### config.mk
export PLATFORM = asap7
export DESIGN_NAME = branch_resolve_unit
export DESIGN_NICKNAME = d
export VERILOG_FILES = /design/src/rtl/branch_resolve_unit.sv
export SDC_FILE = /design/constraint.sdc
export NUM_CORES = 1
export LEC_CHECK = 0
export BUFFER_PORTS_ARGS = -buffer_cell BUFx2_ASAP7_75t_R
export CORE_AREA = 2 2 16.8 17
export CORNER = TC
export CTS_BUF_LIST = BUFx2_ASAP7_75t_R
export DETAILED_ROUTE_END_ITERATION = 8
export DIE_AREA = 0 0 18.8 19
export HOLD_SLACK_MARGIN = 10.0
export PLACE_DENSITY = 0.87
export SLEW_MARGIN = 20
export SYNTH_ARGS = -nofsm -noshare
export SYNTH_HDL_FRONTEND = slang
export SYNTH_SLANG_ARGS = --single-unit
### constraint.sdc
# times in ps, capacitances in fF
create_clock -name clk -period 815 [get_ports clk]
set_clock_uncertainty 15 [all_clocks]
set_input_delay 0 -clock clk [delete_from_list [all_inputs] [get_ports clk]]
set_output_delay 0 -clock clk [all_outputs]
set_load 3 [all_outputs]
### src/rtl/branch_resolve_unit.sv
// branch_resolve_unit
//   ID-stage control-flow resolver. It decodes branch and jump instructions and
//   drives the operands and a 3-bit compare code into the shared comparator. It
//   computes the target address and offers a redirect to IF over valid/ready.
//   While a redirect is pending, ID is stalled and IF is flushed.
//
// Ports
//   clk, rst_n        clock (rising edge), asynchronous active-low reset
//   id_valid          id_inst/id_pc hold a valid instruction
//   id_inst, id_pc    instruction in ID and its PC
//   rs1_data,rs2_data forwarded register operands
//   rs_hazard         operands not yet available
//   cmp_a, cmp_b      comparator operands (rs1_data, rs2_data)
//   cmp_ctrl          comparator code
//   cmp_c             comparator result (combinational, same cycle)
//   redirect_valid    registered redirect offer to IF
//   redirect_ready    IF accepts the redirect
//   redirect_pc       registered target PC
//   id_stall          hold ID/IF pipeline registers (combinational)
//   flush_if          squash the wrong-path instruction in IF
//   misalign_exc      one-cycle registered pulse for a misaligned taken target
//
// Optional build macro BRU_STATS_EN
//   Adds stat_branches and stat_taken (32-bit wrapping counters).
module branch_resolve_unit #(
  parameter int unsigned XLEN     = 32,           // only 32 is supported
  parameter logic [31:0] RESET_PC = 32'h0000_0000
) (
  input  logic            clk,
  input  logic            rst_n,
  input  logic            id_valid,
  input  logic [XLEN-1:0] id_inst,
  input  logic [XLEN-1:0] id_pc,
  input  logic [XLEN-1:0] rs1_data,
  input  logic [XLEN-1:0] rs2_data,
  input  logic            rs_hazard,
  output logic [XLEN-1:0] cmp_a,
  output logic [XLEN-1:0] cmp_b,
  output logic [2:0]      cmp_ctrl,
  input  logic            cmp_c,
  output logic            redirect_valid,
  input  logic            redirect_ready,
  output logic [XLEN-1:0] redirect_pc,
  output logic            id_stall,
  output logic            flush_if,
  output logic            misalign_exc
`ifdef BRU_STATS_EN
  ,
  output logic [31:0]     stat_branches,
  output logic [31:0]     stat_taken
`endif
);

  localparam logic [6:0] OP_BRANCH = 7'b1100011;
  localparam logic [6:0] OP_JAL    = 7'b1101111;
  localparam logic [6:0] OP_JALR   = 7'b1100111;

  typedef enum logic [1:0] {IDLE, WAIT_OPND, REDIRECT} state_t;
  state_t state;

  logic [6:0]      opcode;
  logic [2:0]      funct3;
  logic            is_br, is_jal, is_jalr, is_cf, needs_rs;
  logic [XLEN-1:0] imm_b, imm_j, imm_i, jalr_sum, target;
  logic            taken, eval, do_redirect, do_exc;

  assign opcode  = id_inst[6:0];
  assign funct3  = id_inst[14:12];
  assign is_br   = (opcode == OP_BRANCH);
  assign is_jal  = (opcode == OP_JAL);
  assign is_jalr = (opcode == OP_JALR);
  assign is_cf   = is_br | is_jal | is_jalr;
  // JAL has no register source, so it never waits on operands.
  assign needs_rs = is_br | is_jalr;

  assign cmp_a = rs1_data;
  assign cmp_b = rs2_data;

  // Reserved funct3 values 010/011 map to code 000. The comparator returns 0
  // for that code, so those branches resolve as not taken.
  always_comb begin
    cmp_ctrl = 3'b000;
    if (is_br) begin
      case (funct3)
        3'b000:  cmp_ctrl = 3'b001; // BEQ
        3'b001:  cmp_ctrl = 3'b010; // BNE
        3'b100:  cmp_ctrl = 3'b011; // BLT
        3'b101:  cmp_ctrl = 3'b101; // BGE
        3'b110:  cmp_ctrl = 3'b100; // BLTU
        3'b111:  cmp_ctrl = 3'b110; // BGEU
        default: cmp_ctrl = 3'b000;
      endcase
    end
  end

  assign imm_b = {{19{id_inst[31]}}, id_inst[31], id_inst[7], id_inst[30:25],
                  id_inst[11:8], 1'b0};
  assign imm_j = {{11{id_inst[31]}}, id_inst[31], id_inst[19:12], id_inst[20],
                  id_inst[30:21], 1'b0};
  assign imm_i = {{20{id_inst[31]}}, id_inst[31:20]};
  assign jalr_sum = rs1_data + imm_i;

  always_comb begin
    target = id_pc + imm_b;
    if (is_jal)       target = id_pc + imm_j;
    else if (is_jalr) target = {jalr_sum[XLEN-1:1], 1'b0};
  end

  assign taken = is_br ? cmp_c : (is_jal | is_jalr);

  // The same evaluation applies in IDLE and on the cycle WAIT_OPND sees the
  // hazard clear, because the held instruction is still on id_inst.
  assign eval        = id_valid && (state != REDIRECT) && !(needs_rs && rs_hazard);
  assign do_redirect = eval && is_cf && taken && (target[1:0] == 2'b00);
  assign do_exc      = eval && is_cf && taken && (target[1:0] != 2'b00);

  // The stall is released on the evaluation cycle. A not-taken branch then
  // leaves ID and is not evaluated a second time.
  always_comb begin
    case (state)
      IDLE:      id_stall = id_valid && needs_rs && rs_hazard;
      WAIT_OPND: id_stall = rs_hazard;
      REDIRECT:  id_stall = 1'b1;
      default:   id_stall = 1'b0;
    endcase
  end

  assign flush_if = (state == REDIRECT);

  always_ff @(posedge clk or negedge rst_n) begin
    if (!rst_n) begin
      state          <= IDLE;
      redirect_valid <= 1'b0;
      redirect_pc    <= RESET_PC;
      misalign_exc   <= 1'b0;
    end else begin
      misalign_exc <= do_exc;
      case (state)
        IDLE, WAIT_OPND: begin
          if (do_redirect) begin
            state          <= REDIRECT;
            redirect_valid <= 1'b1;
            redirect_pc    <= target;
          end else if (id_stall) begin
            state <= WAIT_OPND;
          end else begin
            state <= IDLE;
          end
        end
        REDIRECT: begin
          // redirect_pc keeps its value until IF takes it.
          if (redirect_ready) begin
            state          <= IDLE;
            redirect_valid <= 1'b0;
          end
        end
        default: begin
          state          <= IDLE;
          redirect_valid <= 1'b0;
        end
      endcase
    end
  end

`ifdef BRU_STATS_EN
  always_ff @(posedge clk or negedge rst_n) begin
    if (!rst_n) begin
      stat_branches <= '0;
      stat_taken    <= '0;
    end else begin
      if (eval && is_br)        stat_branches <= stat_branches + 32'd1;
      if (do_redirect && is_br) stat_taken    <= stat_taken + 32'd1;
    end
  end
`endif

endmodule

-- After elaboration in Yosys (flattened, before gate mapping)
Index checks and enable logic that the tools add are counted.
- bits in registers: 36
- bits of input ports: 134
- output and inout bits: 103
- word-level logic and storage cells: 54
- add/subtract/negate cells: 3
- equality and inequality tests: 13
- multiplexer cells: 13
- bitwise operators: 4
- reduce and logical (&&, ||, !) cells: 17
- operator list (operator ; number):
    $add 32x32->32 ; 3
    $mux 32 ; 2
    $eq 7x7->1 const B ; 3
    $pmux 3 s6 ; 1
    $eq 3x3->1 const B ; 4
    $logic_and 1x1->1 ; 9
    $ne 2x2->1 const B ; 3
    $logic_not 2->1 ; 2
    $mux 1 ; 4
    $mux 2 ; 2
    $or 1x1->1 ; 4
    $pmux 2 s2 ; 1
    $reduce_and 2->1 ; 2
    $eq 3x1->1 const B ; 1
    $logic_not 3->1 ; 1
    $mux 3 ; 1
    $pmux 1 s3 ; 1
    $eq 2x1->1 const B ; 1
    $eq 2x2->1 const B ; 1
    $pmux 1 s2 ; 1
    $reduce_bool 2->1 ; 1
    $reduce_or 2->1 ; 1
    $logic_not 1->1 ; 1

-- Longest topological paths before layout
Gate-level depths: netlist (run 1).
- depth in word-level cells: 10
- depth in mapped cells: 12
- depth with buffers taken out: 12

-- Worst setup path after synthesis (run 1)
OpenSTA, ideal clock, no wires.
- kind: input port to flip-flop
- start point: input port id_inst[31]
- end point: register redirect_pc[21]
- setup time: 23.5 ps
- arrival: 317.5 ps
- data required time: 776.5 ps
- path slack: 459.0 ps
- stages: 11
- path buffers: 1
- cells stage by stage: BUFx3 > XNOR2x2 > OR4x1 > AO222x2 > AO21x1 > OAI21x1 > XNOR2x2 > OA211x2 > XNOR2x1 > OA211x2 > AOI21x1
- longest elaborated chain between the ends: 3
- elaborated cells between the ends (all ways): 5
- classes of those cells: 3 x add/sub; 2 x mux
- ends and longest elaborated chain (what ; RTL line ; text):
    start, declared ; 32 ; input logic [XLEN-1:0] id_inst,
    $add 32x32->32, on equally long branches ; 104, 101 ;
    $mux 32 ; 106 ; else if (is_jalr) target = {jalr_sum[XLEN-1:1], 1'b0};
    $mux 32 (*) ; 105 ; if (is_jal) target = id_pc + imm_j;
    end signal, assigned ; 143 ; redirect_pc <= target;
    end, declared ; 43 ; output logic [XLEN-1:0] redirect_pc,
Every way passes the cells marked *; elsewhere a longest branch is shown, timed or not.
A chain may end at the register's enable or synchronous reset.

-- Worst setup path after layout (run 1)
- start point: input port id_inst[3]
- end point: register redirect_pc[27]
- longest elaborated chain between the ends: 9
- elaborated cells between the ends (all ways): 18
- classes of those cells: 3 x eq/ne; 3 x mux; 4 x bitwise; 8 x reduce/logical
- ends and longest elaborated chain (what ; RTL line ; text):
    $eq 7x7->1, on equally long branches ; 69, 71 ;
    $or 1x1->1 ; 74 ; assign needs_rs = is_br | is_jalr;
    $logic_and 1x1->1 ; 113 ; assign eval = id_valid && (state != REDIRECT) && !(needs_rs && rs_hazard);
    $logic_not 1->1 ; 113 ;
    $logic_and 1x1->1 ; 113 ;
    $logic_and 1x1->1 (3 in series) ; 114 ; assign do_redirect = eval && is_cf && taken && (target[1:0] == 2'b00);
    $reduce_and 2->1 (no line) ; - ;
Several ways; a longest one is shown, not always the timed one.

==> results of run 1 <==
worst min-delay path: cells and delay by family:
kind                   cells  cell delay [ps]
buffers and inverters      5              123
power by group:
part / internal (mW) / switching [mW]
registers: 0.0419 / 0.00201
clock network: 0.00825 / 0.0179
logic: 0.104 / 0.0993
total: 0.154 / 0.119
sequential cells by signal, summed over array words and instances (netlist names):
register and cells:
misalign_exc 1, redirect_valid 1, redirect_pc 32, state 2
worst max path at each step:
| stage | start | endpoint | slack (ps) | depth (start not counted) |
|---|---|---|---|---|
| after global routing | id_inst[3] | redirect_pc[27]$_DFFE_PN0P_ | 305 | 10 |
| after global placement | id_inst[3] | redirect_pc[27]$_DFFE_PN0P_ | 294 | 9 |
| after detailed placement | id_inst[3] | redirect_pc[20]$_DFFE_PN0P_ | 286 | 9 |
| after CTS | id_inst[3] | redirect_pc[27]$_DFFE_PN0P_ | 325 | 10 |
| after floorplan | id_inst[31] | redirect_pc[21]$_DFFE_PN0P_ | 459 | 11 |
| final | id_inst[3] | redirect_pc[27]$_DFFE_PN0P_ | 315 | 10 |
cells in the mapped netlist (all sizes together), types with 14 or more instances:
cell and number:
BUF 145, OA21 45, OR2 28, AND2 79, OR4 38, INV 106
AOI21 22, AND3 44, XOR2 53, NAND2 50, XNOR2 97, OA211 43
NOR2 29, MAJ 19, OAI21 21, AO21 107, AO32 18, OR5 14
DFFASRHQN 36, OR3 32, AND4 28, AO221 16
routing by layer:
layer  global-route usage [%]  vias to the layer above  part of all wire [%]
M7                          0                        -                     0
M6                          0                        0                     0
M5                       3.62                        2                   5.4
M4                       4.07                      143                    15
M3                       21.5                      945                    47
M2                       24.5                     5956                    33
M1                          -                     4267                     -
metrics by stage:
step / power [mW] / cells / hold WS (ps) / util (%)
final: 0.273 / 1422 / 12.6 / 66.4
after global routing: 0.283 / 1422 / 12.8 / 66.4
after floorplan: 0.212 / 1182 / -36.2 / -
after CTS: 0.272 / 1419 / 10.2 / 66.2
after global placement: 0.235 / 1318 / -14.9 / 62.8
after detailed placement: 0.237 / 1318 / -14.9 / 62.8
final cells by class:
class / count / area, um2 / share of cell area [%]
clock buffer: 6 / 0.437 / 0.307
clock inverter: 2 / 0.131 / 0.0920
inverter: 106 / 4.67 / 3.27
multi-input combinational: 859 / 99.2 / 69.5
sequential: 36 / 13.6 / 9.57
tap: 108 / 3.15 / 2.21
tie: 36 / 1.57 / 1.10
timing repair buffer: 269 / 19.8 / 13.9
cell families after synthesis:
kind of cell / after synthesis / share of synthesized area, %
buffers and inverters: 251 / 12.5
adders and majority gates: 22 / 2.41
xor gates and xnor gates: 150 / 18.7
DFF: 36 / 10.6
other: 1 / 0.0339
and+or+nand+nor: 360 / 26.4
AOI/OAI and AO/OA: 327 / 29.4
==> impl_metrics.py, run 1 <==
metrics = {
    "status": {
        "run_status": "finished clean",
    },
    "setup_path": {
        "crit_fanout": 31,
        "slowest_stage": "AND3x1_ASAP7_75t_R",
        "timing.critical_path.max_delay_family": "simple AND/OR/NAND/NOR gates",
        "reg2reg_path_depth": 7,
        "critical_path.reg2reg.startpoint": "state[1]$_DFFE_PN0P_",
        "crit_top_cell": "BUFx2_ASAP7_75t_R",
        "reg2reg_to": "redirect_pc[21]$_DFFE_PN0P_",
        "timing.critical_path.arrival_ps": 521,
        "worstPathCellList": "BUFx2, BUFx2, INVx1, AND5x1, NAND2x1, AO32x1, AOI21x1, AND3x1, OR2x2, OA211x2",
        "slowest_delay_ps": 133,
        "critical_path_class": "input pin to register",
        "cp.buffers_inverters": 3,
        "worstSetupStartpointType": "input pin",
        "timing.reg2reg.setup_slack_ps": 357,
        "crit_path_end_kind": "register",
        "worstPathRequired_ps": 836,
    },
    "power": {
        "power.density_nw_per_um2": 1910,
        "irDropWorstVdd_mv": 0.834,
        "leakage_nw": 111,
    },
    "global_route": {
        "first_global_vias": 10100,
        "grt_first_pass_wirelength_um": 5240,
        "grt_max_degree": 61,
        "grt_util_all_layers_pct": 11.0,
        "overflow": 0,
    },
    "route": {
        "vias_per_cell": 7.96,
        "drt_iter0_markers": 426,
        "via_count": 11300,
        "m4_length_um": 510,
        "wl_m3_um": 1610,
        "routedLengthm2_um": 1130,
        "wirelength_um": 3440,
        "drt_drc_violations_left": 0,
        "wl_per_cell_um": 2.42,
        "route.antenna.remaining_nets": 0,
        "dr.pass1.iters": 4,
    },
    "cells_and_area": {
        "most_common_library_cell_in_the_layout_ignoring_fill_and_taps": "BUFx2_ASAP7_75t_R",
        "share_of_layout_cells_above_drive_strength_1_pct": 50.2,
        "synthToLayoutAreaGrowth_pct": 10.6,
        "antenna_cells": 0,
        "fillers": 1211,
        "most-common-layout-cells": "BUFx2_ASAP7_75t_R, AO21x1_ASAP7_75t_R, INVx1_ASAP7_75t_R",
        "post_route_cell_area_um2": 143,
        "nets_finish": 1450,
    },
    "timing": {
        "layout_worst_path_cycle_share_pct": 61.4,
        "clock.fmax_ghz": 2.00,
        "final.min_clock_period_ps": 500,
        "fin_tns_setup_ps": 0,
        "timing.final.setup_violations": 0,
        "max_slew_margin_pct": 24.1,
        "drv_slew": 0,
        "final_hold_viol_count": 0,
        "setup_ws_ps": 315,
        "worst_tran_pin_value_ps": 243,
        "rsz0062_at_grt": "no",
    },
    "clock_network": {
        "register_clock_pin_slew_on_the_reported_worst_setup_and_hold_paths_ps": 34,
        "cts_made_buffers": 5,
        "clock_tree.root_cell": "BUFx2_ASAP7_75t_R",
        "post-cts-setup-buffers": 0,
        "cts_sinks": 36,
        "hold_buffers": 93,
        "post_cts.resized_instances": 0,
        "cts_tree": "built",
        "clk_latency_ps": 54,
        "clock_path_buffers": 2,
        "cts-htree-levels": 2,
    },
    "die": {
        "design.die.area_um2": 357,
        "starting_density_pct": 60.0,
        "fp.dieW_um": 18.8,
        "placementRows": 54,
        "io-pin-count": 237,
        "die_h_um": 19,
        "core_um2": 215,
    },
    "placement": {
        "dp_slack_ps": 286,
        "gp_congestion": 0.610,
        "placement.cell_area_um2": 135,
        "count_of_input_and_output_buffers": 172,
        "detailedPlacementHpwl_um": 2660,
    },
    "synth": {
        "synth.yosys.warnings": 1,
        "syn-cell-area_um2": 129,
        "yosys-top-cells-area": "XNOR2x2_ASAP7_75t_R, DFFASRHQNx1_ASAP7_75t_R, AO21x1_ASAP7_75t_R",
        "ys_ff_latch": 36,
        "synth.lib_cells_used.distinct": 46,
        "netlist.top_cell.by_area": "XNOR2x2_ASAP7_75t_R",
        "synthArstFlopShare_pct": 100,
        "synth-main-ff-cell": "DFFASRHQNx1_ASAP7_75t_R",
        "postSynthCellCount": 1147,
        "seq_area_frac_synth_pct": 10.6,
        "area_fraction_of_the_dominant_cell_type_after_synthesis_pct": 10.9,
        "postSynthAreaPerCell_um2": 0.112,
    },
    "min_path": {
        "timing.hold.worst.class": "input pin to asynchronous set/reset pin",
    },
    "job": {
        "drv_cap": 0,
    },
}
(Power assumes the default switching activity.)
==> inputs of run 2 (changes only) <==
Settings changed: ABC_AREA set to 1, CORE_AREA 2 2 16.8 17 to 2 2 19.1 19.3, DIE_AREA 0 0 18.8 19 to 0 0 21.1 21.3, PLACE_DENSITY 0.87 to 0.8.
Clock period 815 ps to 425 ps, I/O delays scaled along.
==> run 2 against run 1 <==
  * Clock power up 93%
  * Sequential power up 120%
  * Synthesized cell count up 25%
  * Via count up 11%
  * Count of clock-buffer cells in the layout unchanged
  * Critical path type is now register to register
  * Critical path depth down 2
  * Worst setup slack worse by 250 ps
  * Cell area up 21%
  * Total power up 130%
  * Synthesized area up 17%
  * Final cell count up 28%
==> impl_metrics.py, run 2 <==
metrics = {
    "setup_path": {
        "worstSetupStartpointType": "register",
        "cp.buffers_inverters": 2,
        "slowest_delay_ps": 94,
        "slowest_stage": "DFFASRHQNx1_ASAP7_75t_R",
        "crit_top_cell": "AND2x2_ASAP7_75t_R",
        "critical_path_class": "register to register",
        "timing.critical_path.arrival_ps": 380,
        "crit_path_end_kind": "register",
        "worstPathCellList": "OA21x2, AND2x2, AND3x1, NAND3x2, BUFx3, AND2x2, AOI21x1, BUFx2",
        "timing.critical_path.max_delay_family": "simple AND/OR/NAND/NOR gates",
        "crit_fanout": 14,
        "worstPathRequired_ps": 449,
    },
    "cells_and_area": {
        "antenna_cells": 0,
        "synthToLayoutAreaGrowth_pct": 13.4,
        "nets_finish": 1833,
        "most_common_library_cell_in_the_layout_ignoring_fill_and_taps": "BUFx2_ASAP7_75t_R",
        "most-common-layout-cells": "BUFx2_ASAP7_75t_R, INVx1_ASAP7_75t_R, AOI21x1_ASAP7_75t_R",
        "largest_register_ffs": 32,
        "reg_top3": "redirect_pc x32, state x2",
        "share_of_layout_cells_above_drive_strength_1_pct": 36.4,
        "largest-register": "redirect_pc",
    },
    "die": {
        "die_h_um": 21.3,
        "design.die.area_um2": 449,
        "fp.dieW_um": 21.1,
        "core_um2": 289,
        "starting_density_pct": 52.4,
        "placementRows": 63,
        "io-pin-count": 237,
    },
    "synth": {
        "seq_area_frac_synth_pct": 9.00,
        "synth.lib_cells_used.distinct": 41,
        "synth_compound_area_share_pct": 34.2,
        "postSynthAreaPerCell_um2": 0.106,
        "area_fraction_of_the_dominant_cell_type_after_synthesis_pct": 13.2,
        "synth.yosys.warnings": 1,
        "postSynthCellCount": 1433,
        "yosys-top-cells-area": "AOI21x1_ASAP7_75t_R, OAI21x1_ASAP7_75t_R, NAND2x1_ASAP7_75t_R",
        "synthArstFlopShare_pct": 100,
        "yosys.cell_count.top_type": "INVx1_ASAP7_75t_R",
        "combinational_family_with_the_most_area_after_synthesis": "compound AO/OA/AOI/OAI gates",
        "ys_ff_latch": 36,
        "netlist.top_cell.by_area": "AOI21x1_ASAP7_75t_R",
        "synth-main-ff-cell": "DFFASRHQNx1_ASAP7_75t_R",
        "synth_simple_gate_area_share_pct": 29.5,
        "synthTopCellsByCount": "INVx1_ASAP7_75t_R, AOI21x1_ASAP7_75t_R, NAND2x1_ASAP7_75t_R",
        "synth_fa_ha_area_share_pct": 0.491,
        "post_synthesis_share_of_cell_area_spent_on_xor_and_xnor_gates_pct": 13.8,
        "syn-cell-area_um2": 152,
    },
    "route": {
        "wirelength_um": 3990,
        "drt_drc_violations_left": 0,
        "route.antenna.remaining_nets": 0,
        "wl_per_cell_um": 2.19,
        "via_count": 12500,
        "drt_iter0_markers": 161,
        "vias_per_cell": 6.86,
        "dr.pass1.iters": 4,
    },
    "job": {
        "drv_cap": 0,
    },
    "min_path": {
        "timing.hold.worst.class": "input pin to asynchronous set/reset pin",
    },
    "timing": {
        "rsz0062_at_grt": "no",
        "setup_ws_ps": 68.3,
        "drv_slew": 0,
        "final_hold_viol_count": 0,
        "layout_worst_path_cycle_share_pct": 83.9,
        "fin_tns_setup_ps": 0,
        "max_slew_margin_pct": 38.0,
        "timing.final.setup_violations": 0,
        "worst_tran_pin_value_ps": 198,
        "final.min_clock_period_ps": 357,
        "clock.fmax_ghz": 2.80,
    },
    "power": {
        "power_frac_clock_pct": 7.9,
        "share_seq_of_total_power_pct": 15.3,
        "power.density_nw_per_um2": 3720,
        "cell_internal_pwr_uw": 310,
        "combinationalPowerShare_pct": 76.8,
        "leakage_nw": 133,
        "irDropWorstVdd_mv": 1.29,
        "power.switching_uw": 329,
        "p_sw_share_pct": 51.5,
    },
    "global_route": {
        "overflow": 0,
        "grt_max_degree": 43,
        "first_global_vias": 11900,
        "grt_first_pass_wirelength_um": 6170,
        "grt_util_all_layers_pct": 10.5,
    },
    "clock_network": {
        "post-cts-setup-buffers": 0,
        "cts_sinks": 36,
        "cts_made_buffers": 5,
        "clock_path_buffers": 2,
        "cts-htree-levels": 2,
        "clock_tree.root_cell": "BUFx2_ASAP7_75t_R",
        "register_clock_pin_slew_on_the_reported_worst_setup_and_hold_paths_ps": 37,
        "clk_latency_ps": 56,
        "cts_tree": "built",
    },
    "placement": {
        "dp_slack_ps": 52.8,
        "detailedPlacementHpwl_um": 3400,
        "count_of_input_and_output_buffers": 172,
        "gp_congestion": 0.621,
    },
    "status": {
        "run_status": "finished clean",
    },
}
run 2: cells by family (layout without fill, tap and decap cells):
kind of cell    after synthesis  in the layout
xor+xnor                    130            130
flops                        36             36
compound gates              466            466
fa+ha+maj                     4              4
simple gates                467            467
buf+inv                     329            558
other cells                   1             36
run 2: power groups by stage:
| stage | Sequential [mW] | Combinational (mW) | Clock (mW) |
|---|---|---|---|
| final | 0.0979 | 0.491 | 0.0505 |
| after global routing | 0.0984 | 0.511 | 0.0551 |
| after CTS | 0.0979 | 0.489 | 0.0519 |
| after detailed placement | 0.101 | 0.459 | 0 |
| after global placement | 0.101 | 0.455 | 0 |
| after floorplan | 0.100 | 0.396 | 0 |
run 2: repair_timing:
item,4_1_cts,5_1_grt
gates resized for setup,0,0
hold endpoints to repair,98,3
hold buffers,135,3
run 2: stage by stage:
| stage | hold slack (ps) | power (mW) | instances | util, % | area [um2] |
|---|---|---|---|---|---|
| floorplan | -36.2 | 0.496 | 1468 | - | 153 |
| global placement | -14.9 | 0.556 | 1677 | 55.7 | 161 |
| detailed placement | -14.9 | 0.560 | 1677 | 55.7 | 161 |
| CTS | 10.3 | 0.639 | 1820 | 59.3 | 172 |
| global route | 10.3 | 0.665 | 1823 | 59.4 | 172 |
| finish | 12.0 | 0.639 | 1823 | 59.4 | 172 |
run 2: metal layers:
metal,track usage (%),up-vias,wire (um)
M7,0,-,0
M6,0,0,0
M5,3.42,2,222
M4,3.11,175,492
M3,21.7,797,1910
M2,22.7,6545,1370
M1,-,4992,-
run 2: area by class of cell:
type / count / area, um2
tie cells: 36 / 1.57
repair buffers: 325 / 24.3
inverters: 225 / 9.94
fillers: 1621 / 117
clock buffers: 6 / 0.437
multi-input cells: 1067 / 118
clock inverters: 2 / 0.131
flip-flops and latches: 36 / 13.6
well taps: 126 / 3.67
run 2: worst register-to-register path: stages, from the launching register on:
cell and delay (ps):
DFFASRHQNx1_ASAP7_75t_R 94, OA21x2_ASAP7_75t_R 35, AND2x2_ASAP7_75t_R 19, AND3x1_ASAP7_75t_R 40, NAND3x2_ASAP7_75t_R 30, BUFx3_ASAP7_75t_R 44, AND2x2_ASAP7_75t_R 30, AOI21x1_ASAP7_75t_R 11
BUFx2_ASAP7_75t_R 20
run 2: final timing paths:
check                                              end  slack (ps)  cells after the start                  startpoint
max                        redirect_pc[19]$_DFFE_PN0P_          68                      8        state[1]$_DFFE_PN0P_
min                        redirect_pc[27]$_DFFE_PN0P_          12                      5                       rst_n
max reg2reg                redirect_pc[19]$_DFFE_PN0P_          68                      8        state[1]$_DFFE_PN0P_
min reg2reg                 redirect_pc[6]$_DFFE_PN0P_          41                      1  redirect_pc[6]$_DFFE_PN0P_
max in group asynchronous  redirect_pc[26]$_DFFE_PN0P_         339                      5                       rst_n
min in group clk            redirect_pc[7]$_DFFE_PN0P_          13                      5                 rs1_data[7]
